The PDK used here is IHP SG13G2 with a modified .lib file: the timing, capacitance and power values were changed, while the .lef, .gds and wire RC files are unchanged. All results below are for the modified .lib, and differ from what the original PDK gives.

===== config.mk =====
export PLATFORM = ihp-sg13g2
export DESIGN_NAME = composition_recorder
export DESIGN_NICKNAME = d
export VERILOG_FILES = /design/src/rtl/composition_recorder_pkg.sv /design/src/rtl/composition_recorder_rise_detect.sv /design/src/rtl/composition_recorder.sv
export SDC_FILE = /design/constraint.sdc
export NUM_CORES = 1
export LEC_CHECK = 0
export BUFFER_PORTS_ARGS = -buffer_cell sg13g2_buf_2
export CAP_MARGIN = 15
export CORE_UTILIZATION = 45
export DETAILED_ROUTE_END_ITERATION = 12
export LIB_FILES = /design/modified/sg13g2_stdcell_typ_1p20V_25C.lib
export PLACE_DENSITY = 0.72
export SYNTH_ARGS = -nofsm -noshare
export SYNTH_HDL_FRONTEND = slang
export SYNTH_SLANG_ARGS = --single-unit
export TNS_END_PERCENT = 50

===== constraint.sdc =====
create_clock -name clk -period 4.9 [get_ports clk]
set_input_delay 0.735 -clock clk [delete_from_list [all_inputs] [get_ports clk]]
set_output_delay 0.735 -clock clk [all_outputs]
set_load 0.05 [all_outputs]

===== src/rtl/composition_recorder_pkg.sv =====
// Shared types and sizing for the melody recorder that feeds the playback decoder.
package composition_pkg;

    localparam int MAX_NOTES = 40;
    localparam int NOTE_W    = 6;
    localparam int IDX_W     = 6;

    typedef logic [NOTE_W-1:0] note_t;

    typedef enum logic {
        S_EDIT = 1'b0,
        S_PLAY = 1'b1
    } rec_state_t;

endpackage


===== src/rtl/composition_recorder_rise_detect.sv =====
// Single-cycle rising-edge pulse for an already synchronised, debounced button level.
module rise_detect (
    input  logic clk,
    input  logic reset,
    input  logic in,
    output logic rise
);

    logic prev;

    always_ff @(posedge clk or posedge reset) begin
        if (reset) begin
            prev <= 1'b0;
        end else begin
            prev <= in;
        end
    end

    assign rise = in & ~prev;

endmodule


===== src/rtl/composition_recorder.sv =====
// Records button-entered note codes into a fixed array and toggles edit/play for the decoder.
module composition_recorder
    import composition_pkg::*;
#(
    parameter int MAX_NOTES = composition_pkg::MAX_NOTES,
    parameter int IDX_W     = composition_pkg::IDX_W
) (
    input  logic             clk,
    input  logic             reset,
    input  note_t            note_in,
    input  logic             add_btn,
    input  logic             undo_btn,
    input  logic             clear_btn,
    input  logic             play_btn,
    output note_t            note_RAM [MAX_NOTES-1:0],
    output logic [IDX_W-1:0] i_note,
    output logic             write_en,
    output logic             full
);

    logic add_rise;
    logic undo_rise;
    logic clear_rise;
    logic play_rise;

    rise_detect u_add_rise (
        .clk   (clk),
        .reset (reset),
        .in    (add_btn),
        .rise  (add_rise)
    );

    rise_detect u_undo_rise (
        .clk   (clk),
        .reset (reset),
        .in    (undo_btn),
        .rise  (undo_rise)
    );

    rise_detect u_clear_rise (
        .clk   (clk),
        .reset (reset),
        .in    (clear_btn),
        .rise  (clear_rise)
    );

    rise_detect u_play_rise (
        .clk   (clk),
        .reset (reset),
        .in    (play_btn),
        .rise  (play_rise)
    );

    rec_state_t state;
    rec_state_t state_next;
    logic       has_notes;
    logic       do_clear;
    logic       do_undo;
    logic       do_append;

    assign full      = (i_note == IDX_W'(MAX_NOTES));
    assign has_notes = (i_note != '0);

    // One edit per cycle (clear > undo > append); the play decision uses the pre-edit count.
    always_comb begin
        state_next = state;
        do_clear   = 1'b0;
        do_undo    = 1'b0;
        do_append  = 1'b0;
        case (state)
            S_EDIT: begin
                if (clear_rise) begin
                    do_clear = 1'b1;
                end else if (undo_rise) begin
                    do_undo = has_notes;
                end else if (add_rise) begin
                    do_append = ~full;
                end
                if (play_rise && has_notes) begin
                    state_next = S_PLAY;
                end
            end
            S_PLAY: begin
                if (play_rise) begin
                    state_next = S_EDIT;
                end
            end
            default: begin
                state_next = S_EDIT;
            end
        endcase
    end

    always_ff @(posedge clk or posedge reset) begin
        if (reset) begin
            state    <= S_EDIT;
            write_en <= 1'b0;
        end else begin
            state    <= state_next;
            write_en <= (state_next == S_PLAY);
        end
    end

    always_ff @(posedge clk or posedge reset) begin
        if (reset) begin
            i_note <= '0;
        end else if (do_clear) begin
            i_note <= '0;
        end else if (do_undo) begin
            i_note <= i_note - 1'b1;
        end else if (do_append) begin
            i_note <= i_note + 1'b1;
        end
    end

    // Removed slots are zeroed so everything at or above i_note always reads as 0.
    always_ff @(posedge clk or posedge reset) begin
        if (reset) begin
            for (int i = 0; i < MAX_NOTES; i++) begin
                note_RAM[i] <= '0;
            end
        end else if (do_clear) begin
            for (int i = 0; i < MAX_NOTES; i++) begin
                note_RAM[i] <= '0;
            end
        end else if (do_undo) begin
            note_RAM[i_note - 1'b1] <= '0;
        end else if (do_append) begin
            note_RAM[i_note] <= note_in;
        end
    end

endmodule


===== ihp-sg13g2_excerpts/config.mk =====
# Excerpt of ihp-sg13g2/config.mk
# A value set with ?= is a default, which the design's own settings replace.
export DONT_USE_CELLS += \
sg13g2_lgcp_1 \
sg13g2_sighold \
sg13g2_slgcp_1 \
sg13g2_dfrbp_2
export IO_PLACER_V ?= Metal2
export IO_PLACER_H ?= Metal3
export CORE_MARGIN ?= 17.5
export PLACE_DENSITY ?= 0.65
export MIN_ROUTING_LAYER    ?= Metal2
export MAX_ROUTING_LAYER    ?= Metal5

===== ihp-sg13g2_excerpts/tech.lef =====
# Excerpt of ihp-sg13g2/lef/sg13g2_tech.lef
LAYER Metal1
  TYPE ROUTING ;
  DIRECTION HORIZONTAL ;
  PITCH 0.42 ;
  WIDTH 0.16 ;
END Metal1
LAYER Metal2
  TYPE ROUTING ;
  DIRECTION VERTICAL ;
  PITCH 0.48 ;
  WIDTH 0.20 ;
END Metal2
LAYER Metal3
  TYPE ROUTING ;
  DIRECTION HORIZONTAL ;
  PITCH 0.42 ;
  WIDTH 0.20 ;
END Metal3
LAYER Metal4
  TYPE ROUTING ;
  DIRECTION VERTICAL ;
  PITCH 0.48 ;
  WIDTH 0.20 ;
END Metal4
LAYER Metal5
  TYPE ROUTING ;
  DIRECTION HORIZONTAL ;
  PITCH 0.42 ;
  WIDTH 0.20 ;
END Metal5
# Excerpt of ihp-sg13g2/lef/sg13g2_stdcell.lef
SITE CoreSite
  CLASS CORE ;
  SIZE 0.48 BY 3.78 ;
END CoreSite

===== ihp-sg13g2_excerpts/setRC.tcl =====
# Excerpt of ihp-sg13g2/setRC.tcl
# Resistance in kohm and capacitance in pF, per um of wire. Final timing uses extracted values instead.
set_layer_rc -layer Metal2 -resistance 2.53519E-03 -capacitance 1.69121E-04
set_layer_rc -layer Metal3 -resistance 1.54329E-03 -capacitance 1.82832E-04
set_layer_rc -layer Metal4 -resistance 6.31424E-04 -capacitance 1.66454E-04
set_layer_rc -layer Metal5 -resistance 6.84051E-04 -capacitance 8.57431E-05
set_wire_rc -signal -resistance 2.07259E-03 -capacitance 1.73072E-04
set_wire_rc -clock -resistance 2.48603E-03 -capacitance 1.44812E-04

===== ihp-sg13g2_excerpts/modified/cells.lib =====
/* Modified .lib (not the original IHP SG13G2 values) */
/* Excerpt of the modified library that the flow read. It holds, for a selection of cell families,
   the type with the most total area after synthesis of the first run. It also covers part of the
   worst setup path after layout of the first run. Some of that path's arcs have their delay table,
   with only the index points near the path's slews and loads. The other tables are samples, cut to
   their first index points. Other cells, attributes and tables are omitted. */
/* /design/modified/sg13g2_stdcell_typ_1p20V_25C.lib (modified) */
library (sg13g2_stdcell_typ_1p20V_25C) {
  delay_model : table_lookup;
  capacitive_load_unit (1,pf);
  leakage_power_unit : "1pW";
  time_unit : "1ns";
  voltage_unit : "1V";
  nom_voltage : 1.2;
  power_lut_template (POWER_7x7ds1) {
    variable_1 : input_transition_time;
    variable_2 : total_output_net_capacitance;
  }
  lu_table_template (TIMING_DELAY_7x7ds1) {
    variable_1 : input_net_transition;
    variable_2 : total_output_net_capacitance;
  }
  power_lut_template (passive_POWER_7x1ds1) {
    variable_1 : input_transition_time;
  }
  cell (sg13g2_a21o_1) {
    area : 12.7008;
    cell_leakage_power : 159.879;
    pin (X) {
      direction : "output";
      function : "((A1*A2)+B1)";
      timing () {
        related_pin : "A1";
        timing_sense : positive_unate;
        timing_type : combinational;
        cell_rise (TIMING_DELAY_7x7ds1) {
          index_1 ("0.0186, 0.0966, 0.174");
          index_2 ("0.001, 0.0234, 0.039");
          values ( \
            "0.0864225, 0.162062, 0.209156", \
            "0.124808, 0.200581, 0.247653", \
            "0.152012, 0.228986, 0.276094" \
          );
        }
      }
    }
    pin (A1) {
      direction : "input";
      capacitance : 0.00195666;
    }
    pin (A2) {
      direction : "input";
      capacitance : 0.00202128;
    }
    pin (B1) {
      direction : "input";
      capacitance : 0.00189477;
    }
  }
  cell (sg13g2_and2_1) {
    area : 9.072;
    cell_leakage_power : 140.362;
    pin (X) {
      direction : "output";
      function : "(A*B)";
      timing () {
        related_pin : "A";
        timing_sense : positive_unate;
        timing_type : combinational;
        cell_rise (TIMING_DELAY_7x7ds1) {
          index_1 ("0.0186, 0.0966");
          index_2 ("0.001, 0.0234, 0.039");
          values ( \
            "0.0914905, 0.186413, 0.246723", \
            "0.135912, 0.232178, 0.292383" \
          );
        }
      }
    }
    pin (A) {
      direction : "input";
      capacitance : 0.00231373;
    }
    pin (B) {
      direction : "input";
      capacitance : 0.00230787;
    }
  }
  cell (sg13g2_buf_1) {
    area : 7.2576;
    cell_leakage_power : 101.492;
    pin (X) {
      direction : "output";
      function : "A";
    }
    pin (A) {
      direction : "input";
      capacitance : 0.00212759;
    }
  }
  cell (sg13g2_buf_2) {
    area : 9.072;
    pin (X) {
      direction : "output";
      function : "A";
      timing () {
        related_pin : "A";
        timing_sense : positive_unate;
        timing_type : combinational;
        cell_rise (TIMING_DELAY_7x7ds1) {
          index_1 ("0.174, 0.3294");
          index_2 ("0.0468, 0.078");
          values ( \
            "0.161865, 0.199081", \
            "0.195259, 0.23187" \
          );
        }
      }
    }
    pin (A) {
      direction : "input";
      capacitance : 0.0024621;
    }
  }
  cell (sg13g2_dfrbpq_1) {
    area : 48.9888;
    cell_leakage_power : 352.256;
    pin (Q) {
      direction : "output";
      function : "IQ";
      timing () {
        related_pin : "CLK";
        timing_sense : non_unate;
        timing_type : rising_edge;
        cell_fall (TIMING_DELAY_7x7ds1) {
          index_1 ("0.0186, 0.0966");
          index_2 ("0.001, 0.0234, 0.039");
          values ( \
            "0.124971, 0.169386, 0.197422", \
            "0.155434, 0.199951, 0.228098" \
          );
        }
      }
    }
    pin (CLK) {
      direction : "input";
      capacitance : 0.00213265;
      internal_power () {
        rise_power (passive_POWER_7x1ds1) {
          index_1 ("0.0186, 0.0966");
          values ( \
            "0.0129248, 0.0124728" \
          );
        }
      }
    }
    pin (D) {
      direction : "input";
      capacitance : 0.00109311;
    }
    pin (RESET_B) {
      direction : "input";
      capacitance : 0.00391673;
    }
    ff (IQ,IQN) {
      clear : "RESET_B'";
      clocked_on : "CLK";
      next_state : "D";
    }
  }
  cell (sg13g2_inv_1) {
    area : 5.4432;
    cell_leakage_power : 69.9336;
    pin (Y) {
      direction : "output";
      function : "!(A)";
      timing () {
        related_pin : "A";
        timing_sense : negative_unate;
        timing_type : combinational;
        cell_rise (TIMING_DELAY_7x7ds1) {
          index_1 ("0.3294, 0.6408, 1.263");
          index_2 ("0.0234, 0.039, 0.0648");
          values ( \
            "0.287667, 0.373159, 0.490456", \
            "0.38973, 0.504993, 0.658332", \
            "0.521355, 0.686915, 0.895246" \
          );
        }
      }
    }
    pin (A) {
      direction : "input";
      capacitance : 0.00194987;
    }
  }
  cell (sg13g2_mux2_1) {
    area : 18.144;
    cell_leakage_power : 174.901;
    pin (X) {
      direction : "output";
      function : "(!S*A0)+(S*A1)";
      timing () {
        related_pin : "A0";
        timing_sense : positive_unate;
        timing_type : combinational;
        cell_rise (TIMING_DELAY_7x7ds1) {
          index_1 ("0.0186, 0.0966, 0.174");
          index_2 ("0.001, 0.0234");
          values ( \
            "0.0637652, 0.120764", \
            "0.0924288, 0.149696", \
            "0.111934, 0.169922" \
          );
        }
      }
    }
    pin (A0) {
      direction : "input";
      capacitance : 0.00286397;
    }
    pin (A1) {
      direction : "input";
      capacitance : 0.00297115;
    }
    pin (S) {
      direction : "input";
      capacitance : 0.00520182;
    }
  }
  cell (sg13g2_nand2_1) {
    area : 7.2576;
    cell_leakage_power : 84.4954;
    pin (Y) {
      direction : "output";
      function : "!(A*B)";
      internal_power () {
        related_pin : "B";
        rise_power (POWER_7x7ds1) {
          index_1 ("0.0186, 0.0966");
          index_2 ("0.001, 0.0234, 0.039");
          values ( \
            "0.00212915, 0.00229019, 0.00226325", \
            "0.00196264, 0.0021416, 0.00214727" \
          );
        }
      }
    }
    pin (A) {
      direction : "input";
      capacitance : 0.00291479;
    }
    pin (B) {
      direction : "input";
      capacitance : 0.0030079;
    }
  }
  cell (sg13g2_nand3_1) {
    area : 9.072;
    pin (Y) {
      direction : "output";
      function : "!(A*B*C)";
      timing () {
        related_pin : "A";
        timing_sense : negative_unate;
        timing_type : combinational;
        cell_fall (TIMING_DELAY_7x7ds1) {
          index_1 ("0.174, 0.3294");
          index_2 ("0.039, 0.0648");
          values ( \
            "0.36864, 0.532157", \
            "0.441091, 0.610411" \
          );
        }
      }
    }
    pin (A) {
      direction : "input";
      capacitance : 0.00290857;
    }
    pin (B) {
      direction : "input";
      capacitance : 0.00303958;
    }
    pin (C) {
      direction : "input";
      capacitance : 0.00300896;
    }
  }
  cell (sg13g2_nor2_1) {
    area : 7.2576;
    cell_leakage_power : 90.3866;
    pin (Y) {
      direction : "output";
      function : "!(A+B)";
      timing () {
        related_pin : "A";
        timing_sense : negative_unate;
        timing_type : combinational;
        cell_rise (TIMING_DELAY_7x7ds1) {
          index_1 ("0.0186, 0.0966, 0.174");
          index_2 ("0.039, 0.0648, 0.108");
          values ( \
            "0.197022, 0.308159, 0.49431", \
            "0.220591, 0.332178, 0.518563", \
            "0.241819, 0.35348, 0.54004" \
          );
        }
      }
    }
    pin (A) {
      direction : "input";
      capacitance : 0.00237173;
    }
    pin (B) {
      direction : "input";
      capacitance : 0.00227687;
    }
  }
  cell (sg13g2_o21ai_1) {
    area : 9.072;
    cell_leakage_power : 97.5128;
    pin (Y) {
      direction : "output";
      function : "!((A1+A2)*B1)";
      timing () {
        related_pin : "A1";
        timing_sense : negative_unate;
        timing_type : combinational;
        cell_rise (TIMING_DELAY_7x7ds1) {
          index_1 ("0.0186, 0.0966, 0.174");
          index_2 ("0.001, 0.0234");
          values ( \
            "0.0949149, 0.31755", \
            "0.135395, 0.363565", \
            "0.161715, 0.402946" \
          );
        }
      }
      internal_power () {
        related_pin : "B1";
        rise_power (POWER_7x7ds1) {
          index_1 ("0.0186, 0.0966");
          index_2 ("0.001, 0.0234");
          values ( \
            "0.00338323, 0.0044092", \
            "0.00307685, 0.00393768" \
          );
        }
      }
    }
    pin (A1) {
      direction : "input";
      capacitance : 0.00232637;
    }
    pin (A2) {
      direction : "input";
      capacitance : 0.00230501;
    }
    pin (B1) {
      direction : "input";
      capacitance : 0.00221464;
    }
  }
  cell (sg13g2_or2_1) {
    area : 9.072;
    cell_leakage_power : 137.874;
    pin (X) {
      direction : "output";
      function : "(A+B)";
      timing () {
        related_pin : "A";
        timing_sense : positive_unate;
        timing_type : combinational;
        cell_rise (TIMING_DELAY_7x7ds1) {
          index_1 ("0.0186, 0.0966, 0.174");
          index_2 ("0.001, 0.0234, 0.039");
          values ( \
            "0.055803, 0.121118, 0.164116", \
            "0.0925951, 0.158428, 0.201479", \
            "0.116322, 0.183015, 0.226026" \
          );
        }
      }
    }
    pin (A) {
      direction : "input";
      capacitance : 0.00212313;
    }
    pin (B) {
      direction : "input";
      capacitance : 0.00197552;
    }
  }
  cell (sg13g2_xor2_1) {
    area : 14.5152;
    cell_leakage_power : 199.602;
    pin (X) {
      direction : "output";
      function : "(A^B)";
      timing () {
        related_pin : "A";
        timing_sense : non_unate;
        timing_type : combinational;
        cell_rise (TIMING_DELAY_7x7ds1) {
          index_1 ("0.0186, 0.0966, 0.174");
          index_2 ("0.001, 0.0234");
          values ( \
            "0.0810422, 0.26312", \
            "0.120529, 0.308798", \
            "0.144693, 0.347249" \
          );
        }
      }
    }
    pin (A) {
      direction : "input";
      capacitance : 0.00448131;
    }
    pin (B) {
      direction : "input";
      capacitance : 0.00400578;
    }
  }
}

Results with the modified .lib:
Use of the excerpt's cells after synthesis of the first run --
Instances and area:
- dfrbpq_1 | count 251, area 12296.2 um2
- o21ai_1 | count 197, area 1787.2 um2
- nand2_1 | count 168, area 1219.3 um2
- a21o_1 | count 72, area 914.5 um2
- buf_1 | count 82, area 595.1 um2
- nand3_1 | count 62, area 562.5 um2
- inv_1 | count 94, area 511.7 um2
- nor2_1 | count 69, area 500.8 um2
- buf_2 | count 42, area 381.0 um2
- and2_1 | count 15, area 136.1 um2
- mux2_1 | count 4, area 72.6 um2
- or2_1 | count 6, area 54.4 um2
- xor2_1 | count 1, area 14.5 um2
- types not in the excerpt (21) | count 190, area 2145.6 um2
- total | count 1253, area 21191.4 um2

Slew, load and delay along the final worst setup path of the first run --
Loads are pin plus wire capacitance. Wire resistance can move a delay away from a plain table lookup.
Launch: path type flip-flop to output port, clock arrival at the launching flip-flop 0.2403 ns
Arcs:
- dfrbpq_1 | arc CLK->Q, edge in and out rise->fall, wire delay to the input 0.0000 ns, input slew 0.0199 ns, fanout 5, load capacitance 0.0295 pF, cell delay 0.1806 ns
- nor2_1 | arc A->Y, edge in and out fall->rise, wire delay to the input 0.0005 ns, input slew 0.0778 ns, fanout 6, load capacitance 0.0396 pF, cell delay 0.2169 ns
- nand3_1 | arc A->Y, edge in and out rise->fall, wire delay to the input 0.0002 ns, input slew 0.2505 ns, fanout 8, load capacitance 0.0400 pF, cell delay 0.4103 ns
- inv_1 | arc A->Y, edge in and out fall->rise, wire delay to the input 0.0002 ns, input slew 0.3798 ns, fanout 4, load capacitance 0.0354 pF, cell delay 0.3734 ns
- buf_2 | arc A->X, edge in and out rise->rise, wire delay to the input 0.0006 ns, input slew 0.2967 ns, fanout 1, load capacitance 0.0616 pF, cell delay 0.2045 ns
At the end point: arrival 1.6295 ns, required time 4.1650 ns, slack 2.5355 ns

Results with the modified .lib:
==> results of run 1 <==
==> layout by cell type (no fill, tap or decap), types with 4 or more instances in the layout <==
cell / netlist / routed
buf_2: 42 / 259
dfrbpq_1: 251 / 251
o21ai_1: 197 / 197
nand2_1: 168 / 168
buf_1: 82 / 116
inv_1: 94 / 93
a21o_1: 72 / 72
nor2_1: 69 / 69
nand3_1: 62 / 62
nand4_1: 40 / 40
buf_16: 1 / 32
nor3_1: 30 / 30
a21oi_1: 21 / 21
a22oi_1: 21 / 21
nand2b_1: 17 / 17
and2_1: 15 / 15
buf_8: 3 / 10
nor2b_1: 8 / 8
nor4_1: 8 / 8
a221oi_1: 7 / 7
or2_1: 6 / 6
and3_1: 6 / 6
mux2_1: 4 / 4
==> routing by layer <==
| layer | global-route usage [%] | part of all wire (%) | up-vias |
|---|---|---|---|
| Metal5 | 0.226 | 0.89 | - |
| Metal4 | 0.393 | 5.0 | 30 |
| Metal3 | 19.2 | 48 | 427 |
| Metal2 | 25.7 | 46 | 4951 |
| Metal1 | - | - | 4980 |
==> flip-flops by register name, indices dropped and copies added, names as in the netlist <==
| register | flops |
|---|---|
| u_undo_rise.prev | 1 |
| state | 1 |
| i_note | 6 |
| u_play_rise.prev | 1 |
| note_RAM | 240 |
| u_clear_rise.prev | 1 |
| u_add_rise.prev | 1 |
==> cells by family (layout without fill, tap and decap cells) <==
kind of cell           after synthesis  count (layout)  share of synthesized area, %
multiplexers                         4               4                         0.342
buffers and inverters              229             511                          8.05
flip-flops                         251             251                          58.0
AND/OR/NAND/NOR                    448             448                          18.2
AO/OA/AOI/OAI                      320             320                          15.3
XOR/XNOR                             1               1                        0.0685
==> report_power, final <==
part	internal, mW	switching, mW	total [mW]
Combinational	0.308	0.622	0.930
Clock	1.82	0.526	2.35
Sequential	3.40	0.0385	3.43
==> through the flow <==
| step | cell area (sq um) | setup WS [ns] | instances |
|---|---|---|---|
| 6_report | 24900 | 2.54 | 1535 |
| 5_1_grt | 24900 | 2.36 | 1535 |
| 4_1_cts | 24900 | 2.54 | 1535 |
| 3_5_place_dp | 23200 | 2.44 | 1493 |
| 3_3_place_gp | 23200 | 2.53 | 1493 |
| 2_1_floorplan | 21200 | 1.84 | 1253 |
==> area by class of cell <==
class,count,share of cell area (%)
timing repair buffer,375,12.8
inverter,94,2.06
multi-input combinational,773,28.9
clock buffer,42,6.78
sequential,251,49.4
==> worst max-delay path by stage <==
| stage | start | to | cells past startpoint |
|---|---|---|---|
| 2_1_floorplan | reset | i_note[0] | 1 |
| 3_3_place_gp | undo_btn | note_RAM[166] | 7 |
| 3_5_place_dp | add_btn | note_RAM[76] | 9 |
| 4_1_cts | i_note[0] | full | 4 |
| 5_1_grt | i_note[0] | full | 4 |
| 6_report | i_note[0] | full | 4 |
==> worst max-delay path: cells and delay by family (launching register included) <==
family,cells,cell delay [ns]
buffers and inverters,2,0.57
flip-flops,1,0.18
AND/OR/NAND/NOR,2,0.63
==> results_dict.tcl, run 1 <==
set metrics [dict create \
    min_period_ns 2.36 \
    nets 1548 \
    ys_ff_latch 251 \
    grtUsageTotal_pct 11.2 \
    vias 10388 \
    crit_fanout 8 \
    path_cells "nor2_1 -> nand3_1 -> inv_1 -> buf_2" \
    critical_path_class "reg2out" \
    hpwl_um 43600 \
    slowest_delay_ns 0.41 \
    synth_nets 1265 \
    wl_metal2_um 25600 \
    clk_pin_slew_ns 0.02 \
    cts_made_buffers 41 \
    drv_slew 0 \
    drv_cap 0 \
    die_h_um 252 \
    syn_inst 1253 \
    ys_warn_count 1 \
    wl_per_cell_um 36.3 \
    final-setup-viol-count 0 \
    tapCellCount 0 \
    seq_area_frac_synth_pct 58.0 \
    regArea_sq_mm 0.0123 \
    antenna_cells 0 \
    synth_most_common_cell "dfrbpq_1" \
    slowest_stage "nand3_1" \
    die-area_sq_mm 0.0635 \
    ys.flop_type "dfrbpq_1" \
    cts_buffer_depth 3 \
    synth.distinct_cells 34 \
    postCtsSetupRepairBufs 0 \
    dr_wl_metal4_um 2800 \
    ctsResizeCount 0 \
    grt_pass1_vias 10391 \
    crit-reg2reg-launch "i_note[2]" \
    place_congestion 0.585 \
    final_core_util_pct 53.3 \
    fmax_mhz 423 \
    hp-class "reg2reg" \
    clk_latency_ns 0.24 \
    yosysTopAreaCellShare_pct 58.0 \
    firstDrtPassIters 5 \
    slew_headroom_pct 71.6 \
    reg2reg_to "note_RAM[151]" \
    cp.required_ns 4.16 \
    drv_fanout 0 \
    cts_root_buffer "buf_8" \
    drt-vias-per-instance 6.77 \
    io_buffers 259 \
    clock-skew-final_ns 0.00755 \
    power.density_mw_per_mm2 270 \
    drc 0 \
    core-area_sq_mm 0.0466 \
    synth.area.top_cells "dfrbpq_1 58%, o21ai_1 8.4%, nand2_1 5.8%" \
    min_period_over_period_pct 48.3 \
    grt_start_max_net_pins 9 \
    rows 57 \
    holdPathEnd "note_RAM[56]" \
    clock_sinks 251 \
    grt_antenna_before_repair 0 \
    multi_input_area_sq_mm 0.00719 \
    ant_nets 0 \
    avgSynthCellArea_sq_um 16.9 \
    cts.hold.buffers_added 0 \
    worstMarginPinSlew_ns 0.712 \
    status "finished clean" \
    p_leak_nw 1190 \
    hold_depth 2 \
    grt-ovfl-total 0 \
    pin_count 260 \
    ir_drop_mv 3.31 \
    initial_core_util_pct 45.4 \
    fillCellCount 2593 \
    reg2reg_depth 8 \
    hold_viol_final 0 \
    worstHoldStart "note_RAM[56]" \
    arrival_ns 1.63 \
    syn2layout_area_growth_pct 17.4 \
    htree_levels 3 \
    die_w_um 252 \
    drt_iter0_drc 819 \
    synth_common_cells "251 x dfrbpq_1, 197 x o21ai_1, 168 x nand2_1, 94 x inv_1, 82 x buf_1" \
    reg2reg_slack_ns 2.89 \
    routed_wirelength_um 55700 \
    grt_first_pass_wirelength_um 81600 \
    drive_above_1_share_pct 20.5 \
    crit_path_start_kind "flip-flop" \
    synth_top_area_cell "dfrbpq_1" \
    tns_ns 0 \
    wl_metal3_um 26800 \
    synth_area_sq_mm 0.0212 \
    hold_slack_ns 0.252 \
    endpoint_kind "output pin" \
    rsz0062_at_grt "false" \
    power_mw 6.71 \
    cts_tree "done" \
]
(Power assumes the default switching activity.)
==> inputs of run 2 (changes only) <==
Clock period 4.9 ns to 2 ns, I/O delays scaled along.
Results with the modified .lib:
==> run 2 against run 1 <==
  * Core utilization rose by 0.75 points
  * Sequential share of layout area fell by 0.69 points
  * Global-route usage rose by 0.12 points
  * Worst setup slack got worse by 2.4 ns
  * Critical path type unchanged
  * Highest routed layer unchanged
==> results_dict.tcl, run 2 (synthesis gave the netlist of run 1 again) <==
set metrics [dict create \
    status "finished clean" \
    cts_root_buffer "buf_8" \
    nets 1594 \
    worstMarginPinSlew_ns 0.492 \
    final_cell_mix "267 x buf_2, 251 x dfrbpq_1, 197 x o21ai_1" \
    slew_headroom_pct 80.4 \
    hpwl_um 44600 \
    initial_core_util_pct 45.4 \
    drt_iter0_drc 754 \
    drive_above_1_share_pct 20.4 \
    rows 57 \
    drt-vias-per-instance 6.70 \
    path_cells "buf_2 -> nor2b_1 -> nand3_1 -> inv_1 -> buf_2" \
    grt_antenna_before_repair 0 \
    wl_per_cell_um 35.7 \
    cts_buffer_depth 3 \
    clk_pin_slew_ns 0.02 \
    min_period_over_period_pct 94.3 \
    reg2reg_to "note_RAM[129]" \
    drc 0 \
    drv_fanout 0 \
    grt_start_max_net_pins 9 \
    endpoint_kind "output pin" \
    htree_levels 3 \
    hold_viol_final 0 \
    grt-ovfl-total 0 \
    ir_drop_mv 7.69 \
    die_w_um 252 \
    tns_ns 0 \
    p_leak_nw 1170 \
    wl_metal2_um 26200 \
    firstDrtPassIters 5 \
    rsz0062_at_grt "false" \
    cts_tree "done" \
    cp.required_ns 1.70 \
    die-area_sq_mm 0.0635 \
    worstSetupStartpoint "i_note[3]" \
    ant_nets 0 \
    final_common_cell "buf_2" \
    ctsResizeCount 0 \
    reg2reg_slack_ns 0.28 \
    min_period_ns 1.89 \
    slowest_delay_ns 0.40 \
    hp-class "in2reg" \
    dr_wl_metal4_um 2990 \
    power.density_mw_per_mm2 654 \
    drv_slew 0 \
    grtUsageTotal_pct 11.4 \
    reg2reg_depth 8 \
    postCtsSetupRepairBufs 0 \
    largest_reg_flops 240 \
    core-area_sq_mm 0.0466 \
    fmax_mhz 530 \
    grt_first_pass_wirelength_um 82500 \
    power_mw 16.5 \
    crit_path_frequent_cell "buf_2" \
    place_congestion 0.591 \
    drv_cap 0 \
    wl_metal3_um 27000 \
    syn2layout_area_growth_pct 19.1 \
    largest-register "note_RAM" \
    cts_made_buffers 41 \
    final_core_util_pct 54.1 \
    routed_wirelength_um 56400 \
    antenna_cells 0 \
    crit_path_end "full" \
    crit_fanout 8 \
    cts.hold.buffers_added 0 \
    arrival_ns 1.59 \
    die_h_um 252 \
    crit_path_start_kind "flip-flop" \
    crit-reg2reg-launch "i_note[4]" \
    tapCellCount 0 \
    slowest_stage "inv_1" \
    clk_latency_ns 0.24 \
    grt_pass1_vias 10473 \
    pin_count 260 \
    top_regs "note_RAM x240, i_note x6" \
    worstHoldStart "play_btn" \
    fillCellCount 2567 \
    final-setup-viol-count 0 \
    clock_sinks 251 \
    clock-skew-final_ns 0.0108 \
    io_buffers 259 \
    vias 10594 \
    critical_path_class "reg2out" \
]
## run 2: cell types whose count changed in the layout (fill, tap and decap cells not counted), sizes merged
cell and delta:
buf +46
## run 2: critical path: cells and delay by family (launching register included)
family / cells / cell delay [ns]
buf+inv: 3 / 0.73
flops: 1 / 0.20
simple gates: 2 / 0.42
## run 2: power breakdown
part,total (mW),internal (mW),switching (mW)
registers,8.42,8.32,0.0951
clock network,5.75,4.46,1.28
logic,2.34,0.805,1.53
## run 2: worst min-delay path by stage
stage / end / cells past startpoint
after global routing: u_play_rise.prev / 1
after CTS: u_play_rise.prev / 1
final: u_play_rise.prev / 1
after floorplan: state / 3
after detailed placement: note_RAM[58] / 2
after global placement: note_RAM[82] / 2
## run 2: metrics by stage
step	hold slack, ns	instance area [sq um]	cells	worst slack (ns)
after floorplan	0.309	21200	1253	0.423
after global placement	0.244	23500	1539	0.256
after detailed placement	0.247	23500	1539	0.196
after CTS	0.118	25200	1581	0.184
after global routing	0.0990	25200	1581	0.0709
final	0.142	25200	1581	0.114
## run 2: per-layer routing
| metal | GRT usage, % | share of wire [%] |
|---|---|---|
| Metal4 | 0.407 | 5.3 |
| Metal2 | 26.5 | 46 |
| Metal3 | 19.2 | 48 |
| Metal5 | 0.0215 | 0.50 |
## run 2: final cells by class
type / instances / area (sq um) / share of cell area (%)
inverter: 94 / 517 / 2.05
timing repair buffer: 421 / 3540 / 14.0
multi-input combinational: 773 / 7190 / 28.5
sequential: 251 / 12300 / 48.7
clock buffer: 42 / 1690 / 6.69
